**src/rtl/reg_scoreboard.sv**
```systemverilog
// Register-result scoreboard for the ID stage: tracks per-GPR forwarding readiness and
// outstanding long-unit (mul/div) results, and stalls ID until every source can be served.
module reg_scoreboard #(
  parameter int unsigned NREG = 32,
  parameter int unsigned CNTW = 2
) (
  input  logic            clk,
  input  logic            rst,
  input  logic            ID_Valid,
  input  logic [4:0]      ID_rs,
  input  logic [4:0]      ID_rt,
  input  logic            ID_UseRs,
  input  logic            ID_UseRt,
  input  logic            ID_WrEn,
  input  logic [4:0]      ID_Dst,
  input  logic [CNTW-1:0] ID_Lat,
  input  logic            ID_Long,
  input  logic            LongDone,
  input  logic [4:0]      LongDst,
  input  logic            Flush,
  output logic            ID_Stall,
  output logic            ID_Fire,
  output logic            LongBusy
);

  logic [CNTW-1:0] cnt_q [NREG];
  logic [CNTW-1:0] cnt_d [NREG];
  logic [NREG-1:0] lbusy_q, lbusy_d;
  logic            lpend_q, lpend_d;

  logic haz_a, haz_b, waw_l, struct_l, wr_issue;

  // Register 0 and any index beyond NREG are never tracked.
  function automatic logic tracked(input logic [4:0] r);
    return (r != 5'd0) && (32'(r) < NREG);
  endfunction

  // Stall terms look only at registered state, so an issue never blocks itself.
  assign haz_a    = ID_UseRs && tracked(ID_rs) && ((cnt_q[ID_rs] != '0) || lbusy_q[ID_rs]);
  assign haz_b    = ID_UseRt && tracked(ID_rt) && ((cnt_q[ID_rt] != '0) || lbusy_q[ID_rt]);
  assign waw_l    = ID_WrEn && tracked(ID_Dst) && lbusy_q[ID_Dst];
  assign struct_l = ID_Long && lpend_q;

  assign ID_Stall = ID_Valid & (haz_a | haz_b | waw_l | struct_l);
  assign ID_Fire  = ID_Valid & ~ID_Stall & ~Flush;
  assign LongBusy = lpend_q;
  assign wr_issue = ID_Fire & ID_WrEn & tracked(ID_Dst);

  always_comb begin
    lbusy_d = lbusy_q;
    lpend_d = lpend_q;
    for (int unsigned r = 0; r < NREG; r++) begin
      cnt_d[r] = (cnt_q[r] != '0) ? cnt_q[r] - CNTW'(1) : '0;
    end

    if (LongDone) begin
      lpend_d = 1'b0;
      if (tracked(LongDst)) lbusy_d[LongDst] = 1'b0;
    end

    if (ID_Fire && ID_Long) lpend_d = 1'b1;

    // The younger issue overrides any decrement of the same register.
    if (wr_issue) begin
      if (ID_Long) begin
        lbusy_d[ID_Dst] = 1'b1;
        cnt_d[ID_Dst]   = '0;
      end else begin
        cnt_d[ID_Dst]   = ID_Lat;
      end
    end

    // Flush aborts the long unit too, so a coincident LongDone is moot.
    if (Flush) begin
      lpend_d = 1'b0;
      lbusy_d = '0;
      for (int unsigned r = 0; r < NREG; r++) begin
        cnt_d[r] = '0;
      end
    end
  end

  always_ff @(posedge clk or posedge rst) begin
    if (rst) begin
      cnt_q   <= '{default: '0};
      lbusy_q <= '0;
      lpend_q <= 1'b0;
    end else begin
      cnt_q   <= cnt_d;
      lbusy_q <= lbusy_d;
      lpend_q <= lpend_d;
    end
  end

endmodule

```
**config.mk**
```make
export PLATFORM = asap7
export DESIGN_NAME = reg_scoreboard
export DESIGN_NICKNAME = d
export VERILOG_FILES = /design/src/rtl/reg_scoreboard.sv
export SDC_FILE = /design/constraint.sdc
export NUM_CORES = 1
export LEC_CHECK = 0
export ABC_AREA = 1
export BUFFER_PORTS_ARGS = -buffer_cell BUFx2_ASAP7_75t_R
export CAP_MARGIN = 25
export CORE_MARGIN = 2
export CORE_UTILIZATION = 40
export CORNER = BC
export CTS_CLUSTER_DIAMETER = 25
export DETAILED_ROUTE_END_ITERATION = 16
export GPL_TIMING_DRIVEN = 0
export PLACE_DENSITY = 0.62
export SETUP_SLACK_MARGIN = 40.0
export SYNTH_ARGS = -nofsm -noshare
export SYNTH_HDL_FRONTEND = slang
export SYNTH_SLANG_ARGS = --single-unit
```
**constraint.sdc**
```tcl
# times in ps, capacitances in fF
create_clock -name clk -period 450 [get_ports clk]
set_input_delay 22.5 -clock clk [delete_from_list [all_inputs] [get_ports clk]]
set_output_delay 22.5 -clock clk [all_outputs]
set_load 1 [all_outputs]
```
==> results of run 1 <==
## how the worst max path moves through the flow
stage,start,slack [ps],to
final,lbusy_q[20],101,ID_Fire
after CTS,lbusy_q[20],103,ID_Fire
after global routing,lbusy_q[20],91,ID_Fire
after detailed placement,ID_Dst[2],134,cnt_q[55]
after global placement,ID_Dst[2],136,cnt_q[54]
after floorplan,ID_Dst[1],198,cnt_q[22]
## Yosys cell counts, types with 4 or more instances
cell type | count | area share (%)
INVx1 | 151 | 4.5
NOR2x1 | 149 | 9.0
NOR2x2 | 5 | 0.50
NAND2x2 | 4 | 0.40
AOI22x1 | 17 | 1.7
BUFx3 | 17 | 1.0
INVx2 | 7 | 0.28
OAI22x1 | 19 | 1.9
OAI21x1 | 104 | 8.4
BUFx6f | 7 | 0.70
NAND3x1 | 103 | 11
NAND2x1 | 70 | 4.2
AOI21x1 | 136 | 11
AO21x1 | 102 | 6.1
AND2x2 | 58 | 3.5
AND3x1 | 81 | 4.9
BUFx2 | 55 | 2.8
DFFASRHQNx1 | 97 | 25
NOR3x1 | 12 | 1.3
## per-layer routing
metal	vias to the layer above	wire [um]	share of wire (%)
M7	-	0	0
M4	44	421	11
M3	660	1902	48
M2	6307	1570	40
M6	0	0	0
M1	4185	-	-
M5	0	66	1.7
## per-stage QoR
| stage | cell area [um2] | total power [mW] | utilization [%] | cells | setup slack (ps) |
|---|---|---|---|---|---|
| finish | 158.1 | 0.5936 | 44.77 | 1488 | 100.8 |
| detailed placement | 155.9 | 0.3768 | 44.15 | 1469 | 133.9 |
| global placement | 155.2 | 0.3732 | 43.96 | 1467 | 135.8 |
| CTS | 158.1 | 0.5932 | 44.77 | 1488 | 102.7 |
| global route | 158.1 | 0.6113 | 44.77 | 1488 | 91.28 |
| floorplan | 149.5 | 0.3399 | - | 1305 | 198.4 |
## area by class of cell
type | count | area (um2)
tie | 97 | 4.243
inverter | 161 | 7.246
clock inverter | 2 | 0.1895
fill | 1934 | 195.0
sequential | 97 | 36.77
timing repair buffer | 29 | 2.610
clock buffer | 14 | 1.808
buffer | 81 | 6.736
tap | 138 | 4.024
multi-input combinational | 869 | 94.48
## sequential cells by signal, indices dropped and copies added, names as in the netlist
name	cells
lbusy_q	32
cnt_q	64
LongBusy	1
## cell families after synthesis
logic type             share of synthesized area (%)
other                                        0.03011
AND/OR/NAND/NOR                                35.50
flip-flops                                     25.31
AO/OA/AOI/OAI                                  29.54
buffers and inverters                          9.616
## worst max-delay path, cell delays in order, from the launching register on
cell	delay (ps)
DFFASRHQNx1	63
INVx1	27
OAI21x1	11
NOR2x1	11
OAI21x1	8
NAND2x1	14
NOR2x1	11
NAND2x1	13
AOI21x1	11
NOR3x1	14
NOR3x1	28
BUFx3	36
BUFx2	22
## power by group through the flow
stage | clock [mW] | sequential, mW | combinational (mW)
2_1_floorplan | 0 | 0.180 | 0.160
3_3_place_gp | 0 | 0.180 | 0.193
3_5_place_dp | 0 | 0.180 | 0.196
4_1_cts | 0.222 | 0.174 | 0.197
5_1_grt | 0.232 | 0.174 | 0.205
6_report | 0.221 | 0.174 | 0.198
## timing repair
item,CTS,global route
hold endpoints to repair,28,0
endpoints found under the setup margin,0,0
hold buffers,3,0
## placed cells by master, fill, tap and decap left out, types with 17 or more instances in the layout
cell,instances
INVx1,150
NOR2x1,149
AOI21x1,136
OAI21x1,104
NAND3x1,103
AO21x1,102
DFFASRHQNx1,97
TIEHIx1,97
BUFx2,83
AND3x1,81
NAND2x1,70
AND2x2,58
OAI22x1,19
BUFx3,17
AOI22x1,17
==> flow_summary.yaml, run 1 <==
routing:
  ant_nets: 0
  drc: 0
  routed_wl_mm: 3.960
  drtPass1Iterations: 4
  vias_per_cell: 7.524
  wl_per_cell_um: 2.661
  drt_iter0_drc: 238
  vias: 11200
sta:
  holdWs_ps: 2.888
  grt_setup_unrepaired: "no"
  fin_crit_ps: 349.2
  finalCritPeriodShare_pct: 77.61
  clock_skew_ps: 6.230
  finalSetupTns_ps: 0
  maxSlewViolCount: 0
  setup_violations: 0
  tightestPinTransition_ps: 132.3
  fmax_ghz: 2.863
  relSlewSlack_pct: 58.66
  hold_viol_final: 0
min_path:
  min_from: "LongDone"
  hold_path_depth: 4
  hold_end: "LongBusy"
  worstHoldPathType: "primary input to flop"
finish:
  drive_gt1_share_pct: 15.41
  nets: 1376
  syn_to_final_growth_pct: 8.843
  antenna_cells: 0
power:
  sw_frac_of_total_pct: 44.73
  p_leak_nw: 83.25
  pwr-share-clk_pct: 37.2
  peakVddDrop_mv: 1.348
  pwr-share-seq_pct: 29.4
  internal_power_mw: 0.3280
  power_density_nw_per_um2: 3755
  power.switching_mw: 0.2655
  comb_power_share_pct: 33.4
clocking:
  htreeDepth: 3
  cts_made_buffers: 9
  cts_tree: "built"
  cts_num_sinks: 97
  cts_resized: 0
  worstSkewPairLatency_ps: 53
  clkSlewWorstSetupHoldPaths_ps: 25
  cts_buffer_depth: 2
  root_buffer: "BUFx4"
  postCtsSetupBuffers: 0
grt:
  grt_pass1_vias: 9971
  grtUsagem2_pct: 21.59
  busiest_layer: "M2"
  globalRouteTotalUtil_pct: 8.912
  grt_pass1_wl_mm: 5.875
  grt_util_m3_pct: 17.64
  grt_max_degree: 35
  overflow: 0
  grt_use_m4_pct: 2.403
critical_path:
  path_class: "flop to primary output"
  r2r_cells: 14
  end_kind: "primary output"
  worstSetupStartpointType: "flop"
  rr_endpoint: "cnt_q[55]"
  required_ps: 428
  worstReg2RegStart: "lbusy_q[20]"
  cp.arrival_ps: 327
  r2r_slack_ps: 142
  path_max_fanout: 10
floorplan:
  die_area_um2: 531.6
  initial_utilization_pct: 41.14
  coreArea_um2: 353.1
  ios: 34
  dieHeight_um: 23.06
  placementRows: 69
  die_x_um: 23.06
placed_design:
  dp_hpwl_mm: 3.092
  port_buffers: 24
  gp_congestion: 0.6140
synthesis:
  ys.warnings.count: 1
  syn_avg_cell_area_um2: 0.1201
  ys_ff_latch: 97
  async_flop_share_pct: 100.0
  postSynthCellCount: 1209
  synth_area_um2: 145.3
  ys.flop_type: "DFFASRHQNx1"
  ys_types: 28
  synth-seq-area-share_pct: 25.31
outcome:
  status: "completed"
job:
  cap_violations: 0
No activity file was read; power rests on OpenSTA's default activity.
==> inputs of run 2 (changes only) <==
Settings changed: PLACE_DENSITY 0.62 to 0.64.
Clock period 450 ps to 320 ps, I/O delays scaled along.
==> run 2 against run 1 <==
Compared with the run above:
- clock-buffer cell count down 2
- clock power rose by 42%
- sequential power increased by 41%
- wire length increased by 5.8%
- combinational power up 62%
- setup slack worse by 67 ps
- sequential share of layout area is 1.9 points lower
- non-clock buffer count up 106
==> flow_summary.yaml, run 2 (same netlist as run 1, synthesis figures left out) <==
outcome:
  status: "completed"
power:
  power_density_nw_per_um2: 5100
  internal_power_mw: 0.4822
  pwr-share-clk_pct: 35.6
  comb_power_share_pct: 36.5
  sw_frac_of_total_pct: 45.06
  pwr-share-seq_pct: 27.9
  power.switching_mw: 0.3957
  peakVddDrop_mv: 2.382
  p_leak_nw: 102.5
routing:
  wl_m2_mm: 1.560
  wl_m3_mm: 1.994
  wl_per_cell_um: 2.626
  drt_iter0_drc: 222
  drtPass1Iterations: 4
  routed_wl_mm: 4.189
  drc: 0
  ant_nets: 0
  routed-wl-m4_um: 547
  vias_per_cell: 7.439
  vias: 11870
clocking:
  worstSkewPairLatency_ps: 53
  cts_num_sinks: 97
  cts_made_buffers: 9
  htreeDepth: 3
  cts_buffer_depth: 2
  cts_tree: "built"
  clkSlewWorstSetupHoldPaths_ps: 25
  root_buffer: "BUFx4"
critical_path:
  critPathTopFamily: "buffers and inverters"
  cpPeakStageDelay_ps: 57
  r2r_cells: 16
  worstReg2RegStart: "lbusy_q[28]"
  path_cells: "INVx1 > NAND2x1 > AOI21x1 > OAI21x1 > NAND2x1 > NOR2x1 > NAND2x1 > AOI21x1 > OAI21x1 > NOR3x2 > BUFx6f > BUFx12f > BUFx6f > BUFx12f > NAND3x2 > AOI21x1"
  cp_slowest_cell: "DFFASRHQNx1"
  cp_num_buf_inv: 5
  r2r_slack_ps: 33
  end_kind: "flop"
  path_class: "flop to flop"
  required_ps: 358
  worstSetupStartpointType: "flop"
  rr_endpoint: "cnt_q[52]"
  path_max_fanout: 7
  cp.arrival_ps: 324
grt:
  grt_max_degree: 40
  grt_pass1_vias: 10230
  grt_pass1_wl_mm: 6.048
  overflow: 0
  globalRouteTotalUtil_pct: 9.147
floorplan:
  dieHeight_um: 23.06
  die_area_um2: 531.6
  initial_utilization_pct: 41.14
  coreArea_um2: 353.1
  die_x_um: 23.06
  ios: 34
  placementRows: 69
sta:
  fmax_ghz: 3.488
  finalSetupTns_ps: 0
  hold_viol_final: 0
  grt_setup_unrepaired: "yes"
  setup_violations: 0
  tightestPinTransition_ps: 77.92
  clock_skew_ps: 5.538
  relSlewSlack_pct: 75.65
  fin_crit_ps: 286.7
  finalCritPeriodShare_pct: 89.60
  maxSlewViolCount: 0
finish:
  final_common_cell: "NOR2x1"
  final_core_util_pct: 48.76
  drive_gt1_share_pct: 23.20
  stdcell_count: 1595
  antenna_cells: 0
  syn_to_final_growth_pct: 18.52
  largest_reg_flops: 64
  largest_register: "cnt_q"
  nets: 1483
  final_cell_mix: "NOR2x1, INVx1, AOI21x1"
placed_design:
  placed_cells: 1470
  dp_hpwl_mm: 3.058
  gp_congestion: 0.6107
  port_buffers: 24
min_path:
  min_from: "Flush"
  worstHoldPathType: "primary input to flop"
  hold_path_depth: 3
  hold_end: "LongBusy"
job:
  cap_violations: 0
-- run 2: cell count changes in the layout (fill, tap and decap cells not counted), sizes merged --
cell / delta
CKINVDC: +1
NAND3: +1
BUF: +104
INV: +1
-- run 2: layout make-up --
cell class	instances	area, um2
Buffer	81	7.727
Clock buffer	12	1.618
Inverter	161	7.363
Sequential cell	97	36.77
Multi-Input combinational cell	870	96.45
Fill cell	1897	181.0
Clock inverter	4	0.5686
Timing Repair Buffer	135	13.40
Tap cell	138	4.024
Tie cell	97	4.243
-- run 2: repair_timing --
action | 4_1_cts | 5_1_grt
pin swaps | 13 | 23
hold buffers | 7 | 0
gates cloned | 0 | 9
setup endpoints to repair | 73 | 72
setup buffers | 60 | 33
resized for setup | 15 | 47
hold endpoints to repair | 46 | 0
-- run 2: worst max path at each step --
| stage | start | to | slack (ps) | cells after the start |
|---|---|---|---|---|
| 6_report | lbusy_q[28] | cnt_q[52] | 33 | 16 |
| 5_1_grt | lbusy_q[28] | cnt_q[42] | 26 | 16 |
| 4_1_cts | cnt_q[16] | ID_Fire | 39 | 12 |
| 3_5_place_dp | ID_Dst[2] | cnt_q[60] | 13 | 14 |
| 3_3_place_gp | ID_Dst[2] | cnt_q[54] | 14 | 14 |
| 2_1_floorplan | lbusy_q[20] | cnt_q[22] | 74 | 14 |
-- run 2: worst min-delay path, cell delays in order --
cell and delay [ps]:
BUFx2 21, NOR2x1 12, AO22x1 14
-- run 2: per-stage QoR --
step                setup slack (ps)  hold slack, ps  area, um2  total power, mW
global placement               14.00           41.83      155.2           0.5245
finish                         33.28           2.474      172.2           0.8780
detailed placement             12.82           39.59      156.2           0.5312
global route                   26.20           2.602      172.2           0.9043
CTS                            39.29           2.158      164.9           0.8444
floorplan                      73.76           23.83      149.5           0.4780
-- run 2: metal layers --
layer / global-route usage [%] / vias to the layer above / share of wire (%)
M7: 0 / - / 0
M6: 0 / 0 / 0.14
M5: 1.579 / 5 / 1.9
M4: 2.861 / 58 / 13
M3: 17.97 / 843 / 48
M2: 21.98 / 6569 / 37
M1: - / 4390 / -
-- run 2: power groups by stage --
stage	registers (mW)	logic (mW)	clock network (mW)
after floorplan	0.253	0.225	0
after global placement	0.254	0.271	0
after detailed placement	0.254	0.278	0
after CTS	0.245	0.284	0.316
after global routing	0.245	0.331	0.329
final	0.245	0.321	0.313
==> inputs of run 3 (changes only) <==
Settings changed: PLACE_DENSITY 0.64 to default, PLACE_DENSITY_LB_ADDON from default to 0.12, REMOVE_ABC_BUFFERS from default to 1, SKIP_LAST_GASP from default to 1.
==> run 3 against run 2 <==
Compared with the run above:
- die area unchanged
- via count about the same
- critical path depth up 2
- sequential share of layout area down 0.64 points
- flip-flop and latch count unchanged
- global-route usage rose by 0.081 points
- first-iteration DRC count is 9.5% higher
- combinational power up 12%
- cell count decreased by 2.2%
- total power grew 0.27%
- non-clock buffer count fell by 39
- clock-buffer cell count is 1 lower
==> flow_summary.yaml, run 3 (same netlist as run 1, synthesis figures left out) <==
outcome:
  status: "completed"
min_path:
  hold_end: "cnt_q[47]"
  hold_path_depth: 3
  min_from: "Flush"
  worstHoldPathType: "primary input to flop"
finish:
  syn_to_final_growth_pct: 22.15
  nets: 1449
  largest_reg_flops: 64
  final_common_cell: "NOR2x1"
  final_cell_mix: "NOR2x1, INVx1, AOI21x1"
  stdcell_count: 1560
  drive_gt1_share_pct: 23.98
  final_core_util_pct: 50.25
  fill_cells: 1972
  antenna_cells: 0
  largest_register: "cnt_q"
  stdcell_area_um2: 177.4
grt:
  grt_pass1_vias: 10030
  grt_pass1_wl_mm: 6.055
  overflow: 0
  grt_max_degree: 38
  globalRouteTotalUtil_pct: 9.228
critical_path:
  cpPeakStageDelay_ps: 20
  worstReg2RegStart: "cnt_q[4]"
  r2r_cells: 16
  cp_num_cells: 18
  cp_num_buf_inv: 10
  path_class: "primary input to flop"
  path_max_fanout: 24
  r2r_slack_ps: 15
  cp_slowest_cell: "AO21x2"
  worstSetupStartpointType: "primary input"
  critPathTopFamily: "buffers and inverters"
  cpMostUsedCell: "BUFx16f"
  cp.arrival_ps: 349
  rr_endpoint: "cnt_q[38]"
  end_kind: "flop"
  required_ps: 358
  path_cells: "BUFx2 > NOR2x2 > NAND2x2 > INVx2 > AO21x2 > BUFx16f > CKINVDCx16 > BUFx16f > AOI21x1 > OAI21x1 > NOR3x2 > BUFx16f > BUFx16f > BUFx6f > BUFx16f > BUFx6f > NAND3x2 > AOI21x1"
clocking:
  htreeDepth: 3
  clkSlewWorstSetupHoldPaths_ps: 24
  worstSkewPairLatency_ps: 54
  cts_made_buffers: 9
  cts_buffer_depth: 2
  cts_tree: "built"
  root_buffer: "BUFx4"
  cts_num_sinks: 97
power:
  pwr-share-seq_pct: 27.8
  internal_power_mw: 0.4624
  power_mw: 0.8803
  p_leak_nw: 108.4
  comb_power_share_pct: 41.0
  sw_frac_of_total_pct: 47.46
  power.switching_mw: 0.4178
  peakVddDrop_mv: 1.985
  power_density_nw_per_um2: 4961
  pwr-share-clk_pct: 31.1
placed_design:
  dp_hpwl_mm: 2.644
  port_buffers: 33
  postPlaceCellArea_um2: 153.8
  gp_congestion: 0.5986
  placed_cells: 1409
routing:
  routed_wl_mm: 4.302
  wl_m3_mm: 2.098
  drt_iter0_drc: 243
  vias: 11870
  routed-wl-m4_um: 377
  drc: 0
  vias_per_cell: 7.608
  wl_per_cell_um: 2.758
  wl_m2_mm: 1.744
  ant_nets: 0
  drtPass1Iterations: 4
floorplan:
  coreArea_um2: 353.1
  die_area_um2: 531.6
  placementRows: 69
  die_x_um: 23.06
  initial_utilization_pct: 41.14
  ios: 34
  dieHeight_um: 23.06
sta:
  setup_violations: 0
  finalCritPeriodShare_pct: 97.25
  grt_setup_unrepaired: "yes"
  relSlewSlack_pct: 3.229
  fmax_ghz: 3.214
  tightestPinTransition_ps: 309.7
  maxSlewViolCount: 0
  hold_viol_final: 0
  finalSetupTns_ps: 0
  fin_crit_ps: 311.2
  clock_skew_ps: 4.592
job:
  cap_violations: 0
run 3: how the worst max path moves through the flow:
| stage | startpoint | to |
|---|---|---|
| after floorplan | ID_Dst[2] | LongBusy |
| after global placement | ID_Dst[1] | ID_Fire |
| after detailed placement | ID_Dst[1] | cnt_q[0] |
| after CTS | cnt_q[8] | ID_Fire |
| after global routing | lbusy_q[21] | ID_Fire |
| final | ID_Dst[4] | lbusy_q[15] |
run 3: power groups by stage:
stage | combinational, mW | sequential [mW] | clock (mW)
after floorplan | 0.172 | 0.254 | 0
after global placement | 0.250 | 0.254 | 0
after detailed placement | 0.278 | 0.254 | 0
after CTS | 0.312 | 0.245 | 0.278
after global routing | 0.373 | 0.245 | 0.291
final | 0.361 | 0.245 | 0.274
run 3: timing repair:
item,CTS,global route
setup buffers,47,63
endpoints found under the hold margin,64,0
hold buffers,6,0
endpoints found under the setup margin,96,96
cloned,12,8
pin swaps,14,33
resized for setup,63,77
run 3: worst register-to-register path, stage by stage (launching register included):
cell	delay [ps]
DFFASRHQNx1	48
NAND2x1	21
BUFx3	18
OAI22x1	10
OAI21x1	17
NAND2x1	10
NAND2x1	11
AOI21x1	14
NOR3x1	19
NOR3x2	19
BUFx16f	19
BUFx16f	15
BUFx6f	19
BUFx16f	21
BUFx3	24
NAND3x2	8
AOI21x1	8
run 3: cell type report:
class                           instances  area (um2)  area share [%]
Multi-Input combinational cell        874       101.3           57.12
Timing Repair Buffer                  177       21.53           12.14
Timing Repair inverter                  1      0.1166         0.06574
Clock inverter                          4      0.3353          0.1890
Clock buffer                           11       1.225          0.6902
Tap cell                              138       4.024           2.268
Inverter                              161       7.844           4.421
Sequential cell                        97       36.77           20.72
Tie cell                               97       4.243           2.391
run 3: stage by stage:
stage               hold WS (ps)  setup WS (ps)
finish                     6.392          8.816
global route               3.597          5.695
CTS                        3.338          10.71
detailed placement         42.06         -229.8
global placement           41.67          -1147
floorplan                  10.03         -787.9
run 3: layer usage:
| metal | up-vias | global-route usage, % |
|---|---|---|
| M7 | - | 0 |
| M6 | 0 | 0 |
| M5 | 2 | 1.811 |
| M4 | 57 | 1.583 |
| M3 | 664 | 18.34 |
| M2 | 6846 | 22.91 |
| M1 | 4299 | - |
